### src/rtl/alu_result_stage.sv
// rtl/alu_result_stage.sv - registered result stage: 2-entry skid buffer, flag derivation,
// accumulator/status commit on pop and sticky invalid-op error.
module alu_result_stage #(
  parameter int WIDTH = 4
) (
  input  logic             clk,
  input  logic             rst,
  input  logic             in_valid,
  output logic             in_ready,
  input  logic [2:0]       in_op,
  input  logic [WIDTH-1:0] in_result,
  input  logic             in_carry,
  input  logic             in_overflow,
  output logic             out_valid,
  input  logic             out_ready,
  output logic [WIDTH-1:0] out_result,
  output logic [3:0]       out_flags,
  output logic             out_is_cmp,
  output logic [WIDTH-1:0] acc,
  output logic [3:0]       status,
  output logic             err,
  input  logic             clr_err
);

  typedef enum logic [1:0] {EMPTY, ONE, TWO} state_t;

  state_t           state_q, state_d;
  logic             in_ready_q, in_ready_d;
  logic             out_valid_q, out_valid_d;
  logic [WIDTH-1:0] head_result_q, head_result_d;
  logic [3:0]       head_flags_q, head_flags_d;
  logic             head_cmp_q, head_cmp_d;
  logic [WIDTH-1:0] skid_result_q, skid_result_d;
  logic [3:0]       skid_flags_q, skid_flags_d;
  logic             skid_cmp_q, skid_cmp_d;
  logic [WIDTH-1:0] acc_q, acc_d;
  logic [3:0]       status_q, status_d;
  logic             err_q, err_d;

  logic             accept, op_legal, push, bad_op, pop;
  logic [3:0]       new_flags;
  logic             new_cmp;

  // Invalid ops are consumed by the handshake but never enter the buffer.
  assign op_legal  = (in_op <= 3'd4);
  assign accept    = in_valid && in_ready_q;
  assign push      = accept && op_legal;
  assign bad_op    = accept && !op_legal;
  assign pop       = out_valid_q && out_ready;
  assign new_flags = {in_result[WIDTH-1], (in_result == '0), in_overflow, in_carry};
  assign new_cmp   = (in_op == 3'd4);

  always_comb begin
    state_d       = state_q;
    head_result_d = head_result_q;
    head_flags_d  = head_flags_q;
    head_cmp_d    = head_cmp_q;
    skid_result_d = skid_result_q;
    skid_flags_d  = skid_flags_q;
    skid_cmp_d    = skid_cmp_q;
    case (state_q)
      EMPTY: begin
        if (push) begin
          state_d       = ONE;
          head_result_d = in_result;
          head_flags_d  = new_flags;
          head_cmp_d    = new_cmp;
        end
      end
      ONE: begin
        if (push && pop) begin
          head_result_d = in_result;
          head_flags_d  = new_flags;
          head_cmp_d    = new_cmp;
        end else if (push) begin
          state_d       = TWO;
          skid_result_d = in_result;
          skid_flags_d  = new_flags;
          skid_cmp_d    = new_cmp;
        end else if (pop) begin
          state_d = EMPTY;
        end
      end
      TWO: begin
        if (pop) begin
          state_d       = ONE;
          head_result_d = skid_result_q;
          head_flags_d  = skid_flags_q;
          head_cmp_d    = skid_cmp_q;
        end
      end
      default: state_d = EMPTY;
    endcase
    in_ready_d  = (state_d != TWO);
    out_valid_d = (state_d != EMPTY);
  end

  always_comb begin
    acc_d    = acc_q;
    status_d = status_q;
    err_d    = err_q;
    if (pop) begin
      status_d = head_flags_q;
      if (!head_cmp_q) acc_d = head_result_q;
    end
    // A new invalid op outranks a simultaneous clear.
    if (bad_op)       err_d = 1'b1;
    else if (clr_err) err_d = 1'b0;
  end

  always_ff @(posedge clk or posedge rst) begin
    if (rst) begin
      state_q       <= EMPTY;
      in_ready_q    <= 1'b1;
      out_valid_q   <= 1'b0;
      head_result_q <= '0;
      head_flags_q  <= '0;
      head_cmp_q    <= 1'b0;
      skid_result_q <= '0;
      skid_flags_q  <= '0;
      skid_cmp_q    <= 1'b0;
      acc_q         <= '0;
      status_q      <= '0;
      err_q         <= 1'b0;
    end else begin
      state_q       <= state_d;
      in_ready_q    <= in_ready_d;
      out_valid_q   <= out_valid_d;
      head_result_q <= head_result_d;
      head_flags_q  <= head_flags_d;
      head_cmp_q    <= head_cmp_d;
      skid_result_q <= skid_result_d;
      skid_flags_q  <= skid_flags_d;
      skid_cmp_q    <= skid_cmp_d;
      acc_q         <= acc_d;
      status_q      <= status_d;
      err_q         <= err_d;
    end
  end

  assign in_ready   = in_ready_q;
  assign out_valid  = out_valid_q;
  assign out_result = head_result_q;
  assign out_flags  = head_flags_q;
  assign out_is_cmp = head_cmp_q;
  assign acc        = acc_q;
  assign status     = status_q;
  assign err        = err_q;

endmodule

### config.mk
export PLATFORM = ihp-sg13g2
export DESIGN_NAME = alu_result_stage
export DESIGN_NICKNAME = d
export VERILOG_FILES = /design/src/rtl/alu_result_stage.sv
export SDC_FILE = /design/constraint.sdc
export NUM_CORES = 1
export LEC_CHECK = 0
export BUFFER_PORTS_ARGS = -buffer_cell sg13g2_buf_4
export CAP_MARGIN = 10
export CORE_UTILIZATION = 52
export CTS_BUF_LIST = sg13g2_buf_8 sg13g2_buf_16
export DETAILED_ROUTE_END_ITERATION = 8
export PLACE_DENSITY = 0.78
export SYNTH_ARGS = -nofsm -noshare
export SYNTH_HDL_FRONTEND = slang
export SYNTH_SLANG_ARGS = --single-unit
### constraint.sdc
create_clock -name clk -period 1.2 [get_ports clk]
set_input_delay 0.12 -clock clk [delete_from_list [all_inputs] [get_ports clk]]
set_output_delay 0.12 -clock clk [all_outputs]
set_load 0.02 [all_outputs]
==> impl_results.md, run 1 <==
* Hold Path Class: in2reg
* Total Neg Setup Slack at 0 ps
* Final net count at 182
* Cells after synthesis at 119
* Row count at 17
* Final setup vio count at 0
* Num tapcells at 0
* Root Driver: buf_8
* Die width at 102 um
* # diodes at 0
* Worst-path fanout max at 8
* Synth Register Bits at 29
* Post-DP HPWL at 3290 um
* Avg Cell Area, Syn at 19.6 um^2
* Core area at 4290 um^2
* Max-fanout violation count at 0
* Clk slew on worst S/H paths at 20 ps
* DRC Markers at 0
* Largest net degree at the start of global routing at 9
* Num CTS Buffers at 9
* WP data required at 1240 ps
* Distinct cells, synth at 23
* Pwr Total at 0.00409 W
* TritonCTS clock tree: built
* Count of input and output buffers at 33
* Synth Cell Area at 2340 um^2
* Critical path startpoint category: flop
* GP Congestion at 0.487
* CP Class: reg2reg
* DR vias/cell at 5.90
* Worst-skew pair later-pin latency at 160 ps
* First-pass GRT wire length at 6610 um
* Period minus WS final at 1040 ps
* Routed length per instance at 24.2 um
* DR vias at 997
* Register area share after synthesis at 60.8%
* Placed cell areas at 2850 um^2
* RSZ-0062 raised after global routing: no
* Most frequent cells in the layout: buf_4 (33), dfrbpq_1 (29), inv_1 (20)
* Outcome: finished clean
* Commonest non-fill, non-tap cell in the layout: buf_4
* Area leader, netlist: dfrbpq_1
* PostCTS Resize Cnt at 0
* Synth top area cells: dfrbpq_1 (61%), mux2_1 (12%), a221oi_1 (4.3%)
* DR pass1 iterations at 4
* Yosys warning count at 1
* Post-CTS setup buffers at 0
* Routed Antenna Nets at 0
* Initial antenna violation count at 0
* CP endpoint kind: flop
* Chip height at 102 um
* Die area at 10400 um^2
* Starting Density at 54.5%
* 1st-iter DRT viols at 70
* Drt total wl at 4090 um
* Worst-margin pin slew at 231 ps
* Share of cells above drive strength 1 at 26.6%
* Peak supply drop at 23.5 mV
* Worst EP arrival at 1090 ps
* Max Fclk at 0.958 GHz
* Total GRT Usage at 5.97%
* Vias in the first global route at 1014
* Final hold vios at 0
* Worst Skew at 2.20 ps
* Slew headroom at 90.8%
* Final slew viol count at 0
* Leakage at 99.2 nW
* Area growth from synthesis to layout at 31.8%
* Share of the synthesized area in the top cell type at 60.8%
* Max-cap violations at 0
* Final instance area at 3080 um^2
* Hold_buf cts at 0
* Clk sinks at 29
* Pwr dens at 1330 nW/um^2
* Clock Tree Buf Depth at 2
* Period utilisation layout at 87.0%
* Io pins at 34
* CTS H-tree depth at 3
* Synthesized Nets at 133
* Grt total ovfl at 0
==> cell usage after synthesis (all sizes together) <==
cell,n
or2,1
nor4,1
nor2,10
nand4,1
a22oi,1
nand3,5
nor2b,1
a21o,1
nand2b,3
buf,4
and3,1
a21oi,1
nor3,2
a221oi,7
dfrbpq,29
and2,3
nand2,8
mux2,15
inv,17
o21ai,8
==> critical path, cell delays in order, from the launching register on <==
cell	delay, ps
dfrbpq_1	180
nor2b_1	110
nand3_1	180
nor2_2	240
mux2_1	220
==> where the power goes <==
| group | switching, W | internal (W) |
|---|---|---|
| Combinational | 0.000539 | 0.000597 |
| Sequential | 0.000194 | 0.00193 |
| Clock | 0.000269 | 0.000556 |
| Total | 0.00100 | 0.00308 |
==> per-layer routing <==
metal   wire length (um)  vias up  part of all wire [%]  GRT usage [%]
Metal5                 0        -                     0              0
Metal1                 -      528                     -              -
Metal3              1740       20                    43           8.91
Metal2              2280      449                    56           15.9
Metal4                66        0                   1.6              0
==> cell families after synthesis <==
logic type	after synthesis	synth area share, %
muxes	15	11.6
AOI/OAI and AO/OA	18	9.08
buffers and inverters	21	5.28
and+or+nand+nor	36	13.2
DFF	29	60.8
==> path summary, 6_finish.rpt <==
path	to	slack, ps	cells past startpoint	startpoint
setup reg to reg	skid_result_q[3]	160	4	in_ready
min in group asynchronous	skid_flags_q[1]	260	2	rst
max in group asynchronous	out_result[1]	680	3	rst
hold / removal	in_ready	140	2	out_ready
setup / recovery	skid_result_q[3]	160	4	in_ready
hold reg to reg	status[1]	280	2	status[1]
==> through the flow <==
stage	utilization [%]	cells	setup WS [ps]	hold WS, ps
finish	71.8	169	156	139
floorplan	-	119	182	212
global placement	66.5	157	161	275
CTS	71.8	169	162	134
detailed placement	66.5	157	127	279
global route	71.8	169	113	137
==> area by class of cell <==
class,instances,area (um^2)
Multi-Input combinational cell,69,793
Sequential cell,29,1420
Clock buffer,9,212
Clock inverter,3,16.3
Fill cell,197,1210
Timing Repair Buffer,42,544
Inverter,17,92.5
==> registers in the layout (all words and copies together) (netlist names) <==
name and count:
skid_result_q 4, skid_flags_q 3, out_flags 3, status 4
out_result 4, out_valid 1, state_q 2, acc 4
err 1, out_is_cmp 1, in_ready 1, skid_cmp_q 1
Power figures use the tool's default switching activity.
==> run 2: changes to the inputs <==
- BUFFER_PORTS_ARGS: -buffer_cell sg13g2_buf_4 -> -buffer_cell sg13g2_buf_2
==> impl_results.md, run 2 (synthesized netlist as in run 1, its figures left out) <==
* Die area at 10400 um^2 (unchanged)
* Reg2reg setup slack at 160 ps (about the same)
* Initial antenna violation count at 0 (unchanged)
* Die width at 102 um (unchanged)
* Area growth from synthesis to layout at 23.8%
* HP Start: in_overflow
* Max Fclk at 0.958 GHz (about the same)
* Period utilisation layout at 87.0% (about the same)
* Critical Path Slowest Stage Cell: nor2_2
* Commonest non-fill, non-tap cell in the layout: buf_2
* Final setup vio count at 0 (unchanged)
* GP Congestion at 0.494 (+1.5%)
* WP data required at 1250 ps (about the same)
* Routed length per instance at 26.1 um (+7.7%)
* Reg2reg end: skid_flags_q[2]
* Total GRT Usage at 6.32% (+0.36 points)
* First-pass GRT wire length at 6950 um (+5.1%)
* # diodes at 0 (unchanged)
* Clock Tree Buf Depth at 2 (unchanged)
* Top Usage Layer GRT: Metal2
* Clk sinks at 29 (unchanged)
* Count of input and output buffers at 33 (unchanged)
* Core area at 4290 um^2 (unchanged)
* Vias in the first global route at 1061 (+4.6%)
* GRT Metal4 Usage at 0% (unchanged)
* CP endpoint: skid_flags_q[2]
* Pwr dens at 1370 nW/um^2 (+3.0%)
* FF/Latch Area at 1420 um^2 (unchanged)
* Most frequent cells in the layout: buf_2 (33), dfrbpq_1 (29), inv_1 (20)
* Hold depth at 3 (+1)
* Post-DP HPWL at 3370 um (+2.4%)
* CP endpoint kind: flop
* Grt total ovfl at 0 (unchanged)
* Critical path origin: in_ready
* Io pins at 34 (unchanged)
* Multi-input gate area at 793 um^2 (unchanged)
* Drt total wl at 4380 um (+7.0%)
* CP Class: reg2reg
* CTS H-tree depth at 3 (unchanged)
* Row count at 17 (unchanged)
* 1st-iter DRT viols at 46 (-34%)
* Fill cells at 203 (+3.0%)
* Largest net degree at the start of global routing at 9 (unchanged)
* Pwr Total at 0.00395 W (-3.2%)
* Slowest stage delay, CP at 250 ps (about the same)
* Post-CTS setup buffers at 0 (unchanged)
* Max-cap violations at 0 (unchanged)
* Worst EP arrival at 1090 ps (about the same)
* Hold Path Class: in2reg
* CP cell instances: nor2b_1 -> nand3_1 -> nor2_2 -> mux2_1
* PostCTS Resize Cnt at 0 (unchanged)
* Worst-skew pair later-pin latency at 160 ps (about the same)
* TritonCTS clock tree: built
* Final slew viol count at 0 (unchanged)
* Worst-path fanout max at 8 (unchanged)
* Peak supply drop at 9.12 mV (-61%)
* Num CTS Buffers at 9 (unchanged)
* Slew headroom at 89.7% (-1.1 points)
* Outcome: finished clean
* Worst-margin pin slew at 258 ps (+27.0 ps)
* DR pass1 iterations at 4 (unchanged)
* RSZ-0062 raised after global routing: no
* Num tapcells at 0 (unchanged)
* Root Driver: buf_8
* Total Neg Setup Slack at 0 ps (unchanged)
* Worst Skew at 2.86 ps (+0.663 ps)
* Starting Density at 54.5% (unchanged)
* Hold_buf cts at 0 (unchanged)
* Max-fanout violation count at 0 (unchanged)
* Clk slew on worst S/H paths at 30 ps (about the same)
* Final net count at 181 (-0.55%)
* R2r worst-path depth at 4 (unchanged)
* Period minus WS final at 1040 ps (+0.793 ps)
* Final hold vios at 0 (unchanged)
* Routed Antenna Nets at 0 (unchanged)
* Share of cells above drive strength 1 at 26.8% (+0.16 points)
* GRT Metal2 Usage at 17.5% (+1.6 points)
* FF-to-FF Start: in_ready
* GRT Metal3 Usage at 8.98% (+0.069 points)
* DRC Markers at 0 (unchanged)
* Chip height at 102 um (unchanged)
* Critical path startpoint category: flop
* DR vias at 990 (-0.70%)
* DR vias/cell at 5.89 (-0.11%)
* Leakage at 107 nW (+7.9%)
[run 2: cell count changes in the layout (fill, tap and decap cells not counted)]
cell	before	now
buf_1	9	8
buf_4	33	0
buf_2	0	33
[run 2: worst min path at each step]
stage	slack, ps	endpoint
floorplan	210	in_ready
global placement	270	status[3]
detailed placement	280	status[1]
CTS	150	out_result[1]
global route	150	out_result[1]
finish	150	out_flags[1]
[run 2: where the power goes]
part	internal, W	total [W]	switching (W)
Clock	0.000556	0.000833	0.000277
Combinational	0.000461	0.00101	0.000548
Sequential	0.00193	0.00211	0.000182
[run 2: layout make-up]
type / instances / share of cell area (%)
sequential: 29 / 49.1
multi-input combinational: 69 / 27.4
timing repair buffer: 41 / 12.4
clock buffer: 9 / 7.34
inverter: 17 / 3.20
clock inverter: 3 / 0.565
[run 2: worst max-delay path, delay by kind of cell, from the launching register on]
| family | cells | cell delay [ps] |
|---|---|---|
| muxes | 1 | 220 |
| DFF | 1 | 170 |
| and+or+nand+nor | 3 | 540 |
[run 2: per-stage QoR]
step / cells / util, % / cell area [um^2] / hold WS (ps) / setup WS [ps]
floorplan: 119 / - / 2340 / 212 / 182
global placement: 156 / 62.1 / 2660 / 272 / 167
detailed placement: 156 / 62.1 / 2660 / 282 / 121
CTS: 168 / 67.5 / 2890 / 146 / 173
global route: 168 / 67.5 / 2890 / 151 / 98.5
finish: 168 / 67.5 / 2890 / 153 / 156
[run 2: routing by layer]
layer   wire (um)  share of wire (%)
Metal5          0                  0
Metal4         69                1.6
Metal3       1830                 42
Metal2       2470                 56
==> run 3: changes to the inputs <==
- CORE_UTILIZATION: 52 -> 40
- PLACE_DENSITY: 0.78 -> 0.62
- clock period: 1.2 -> 1 ns (I/O delays scaled with it)
==> impl_results.md, run 3 (synthesized netlist as in run 1, its figures left out) <==
* Outcome: finished clean
* Drt total wl at 4120 um (-5.8%)
* Max-fanout violation count at 0 (unchanged)
* Grt total ovfl at 0 (unchanged)
* Row count at 19 (+2)
* Critical path startpoint category: flop
* Starting Density at 42.9% (-12 points)
* Period minus WS final at 892 ps (-152 ps)
* Post-route non-filler standard cell count at 172 (+2.4%)
* Utilization after layout at 54.3% (-13 points)
* Clock Tree Buf Depth at 2 (unchanged)
* Final slew viol count at 0 (unchanged)
* Max Fclk at 1.12 GHz (+17%)
* Worst-path fanout max at 7 (-1)
* Core area at 5450 um^2 (+27%)
* Period utilisation layout at 89.2% (+2.2 points)
* CTS H-tree depth at 3 (unchanged)
* First-pass GRT wire length at 6470 um (-7.0%)
* Reg2reg end: out_is_cmp
* Clk slew on worst S/H paths at 20 ps (about the same)
* Pwr dens at 1610 nW/um^2 (+18%)
* Placed Cells at 158 (+1.3%)
* Largest net degree at the start of global routing at 9 (unchanged)
* Area growth from synthesis to layout at 26.5%
* DP Worst Slack at -78.1 ps (-199 ps)
* Leakage at 174 nW (+63%)
* Peak supply drop at 10.3 mV (+13%)
* Post-DP HPWL at 3240 um (-3.6%)
* Slew headroom at 89.6% (-0.14 points)
* HP Start: in_carry
* Multi-input gate area at 804 um^2 (+1.4%)
* Die width at 111 um (+9.2%)
* R2r worst-path depth at 5 (+1)
* Setup ws final at 108 ps (-47.5 ps)
* CP endpoint kind: flop
* Hold EP: out_flags[0]
* Worst Skew at 2.72 ps (-0.145 ps)
* DR vias/cell at 5.65 (-4.2%)
* FF/Latch Area at 1420 um^2 (unchanged)
* Hold depth at 3 (unchanged)
* Total Neg Setup Slack at 0 ps (unchanged)
* Routed length per instance at 24.0 um (-8.0%)
* TritonCTS clock tree: built
* Clk sinks at 29 (unchanged)
* Hold Path Class: in2reg
* Most frequent cells in the layout: buf_2 (36), dfrbpq_1 (29), inv_1 (19)
* Initial antenna violation count at 0 (unchanged)
* Num CTS Buffers at 9 (unchanged)
* FF-to-FF Start: out_valid
* # diodes at 0 (unchanged)
* Count of input and output buffers at 33 (unchanged)
* DR pass1 iterations at 4 (unchanged)
* Commonest non-fill, non-tap cell in the layout: buf_2
* RSZ-0062 raised after global routing: no
* Reg2reg setup slack at 110 ps (-50 ps)
* Num tapcells at 0 (unchanged)
* Root Driver: buf_8
* Final net count at 185 (+2.2%)
* Worst-margin pin slew at 261 ps (+3.44 ps)
* Io pins at 34 (unchanged)
* Die area at 12400 um^2 (+19%)
* Vias in the first global route at 1050 (-1.0%)
* Fill cells at 306 (+51%)
* Final setup vio count at 0 (unchanged)
* DR vias at 971 (-1.9%)
* WP data required at 1020 ps (-230 ps)
* Chip height at 111 um (+9.2%)
* Final hold vios at 0 (unchanged)
* GP Congestion at 0.460 (-7.0%)
* Worst EP arrival at 910 ps (-180 ps)
* Worst-skew pair later-pin latency at 160 ps (about the same)
* Share of cells above drive strength 1 at 30.8% (+4.0 points)
* Total GRT Usage at 4.99% (-1.3 points)
* DRC Markers at 0 (unchanged)
* Routed Antenna Nets at 0 (unchanged)
* Max-cap violations at 0 (unchanged)
* CP Class: reg2reg
* 1st-iter DRT viols at 50 (+8.7%)
## run 3: area by class of cell
cell class | instances | area share, %
sequential | 29 | 48.1
multi-input combinational | 69 | 27.2
timing repair buffer | 45 | 13.8
clock buffer | 9 | 7.18
inverter | 17 | 3.19
clock inverter | 3 | 0.552
## run 3: power by group
group          internal (W)  switching [W]
clock network      0.000667       0.000321
registers           0.00232       0.000220
logic              0.000583       0.000643
## run 3: metal layers
layer / vias up / wire [um] / global-route usage [%]
Metal5: - / 0 / 0
Metal4: 0 / 36 / 0
Metal3: 13 / 1750 / 7.54
Metal2: 427 / 2330 / 13.1
Metal1: 531 / - / -
## run 3: worst max path at each step
stage	start	end	slack (ps)	cells after the start
2_1_floorplan	out_valid	skid_flags_q[2]	60	4
3_3_place_gp	in_op[1]	skid_result_q[0]	-4	5
3_5_place_dp	in_op[1]	skid_result_q[2]	-80	5
4_1_cts	in_ready	skid_flags_q[2]	80	5
5_1_grt	out_valid	out_flags[0]	5	5
6_report	out_valid	out_is_cmp	110	5
## run 3: timing repair
action                                  in CTS  in global routing
pin swaps                                    1                  2
resized for setup                            0                  4
setup buffers                                2                  0
endpoints found under the setup margin       2                 12
hold buffers                                 0                  0
## run 3: metrics by stage
step | power (W) | hold WS, ps | instance area, um^2
2_1_floorplan | 0.00328 | 192 | 2340
3_5_place_dp | 0.00376 | 286 | 2690
6_report | 0.00475 | 130 | 2960
5_1_grt | 0.00499 | 124 | 2960
4_1_cts | 0.00479 | 123 | 2940
3_3_place_gp | 0.00373 | 272 | 2690
## run 3: worst max-delay path, stage by stage (launching register included)
cell and delay [ps]:
dfrbpq_1 220, nand2_2 90, buf_1 110, nor2_1 90, a21oi_2 80, a221oi_1 170
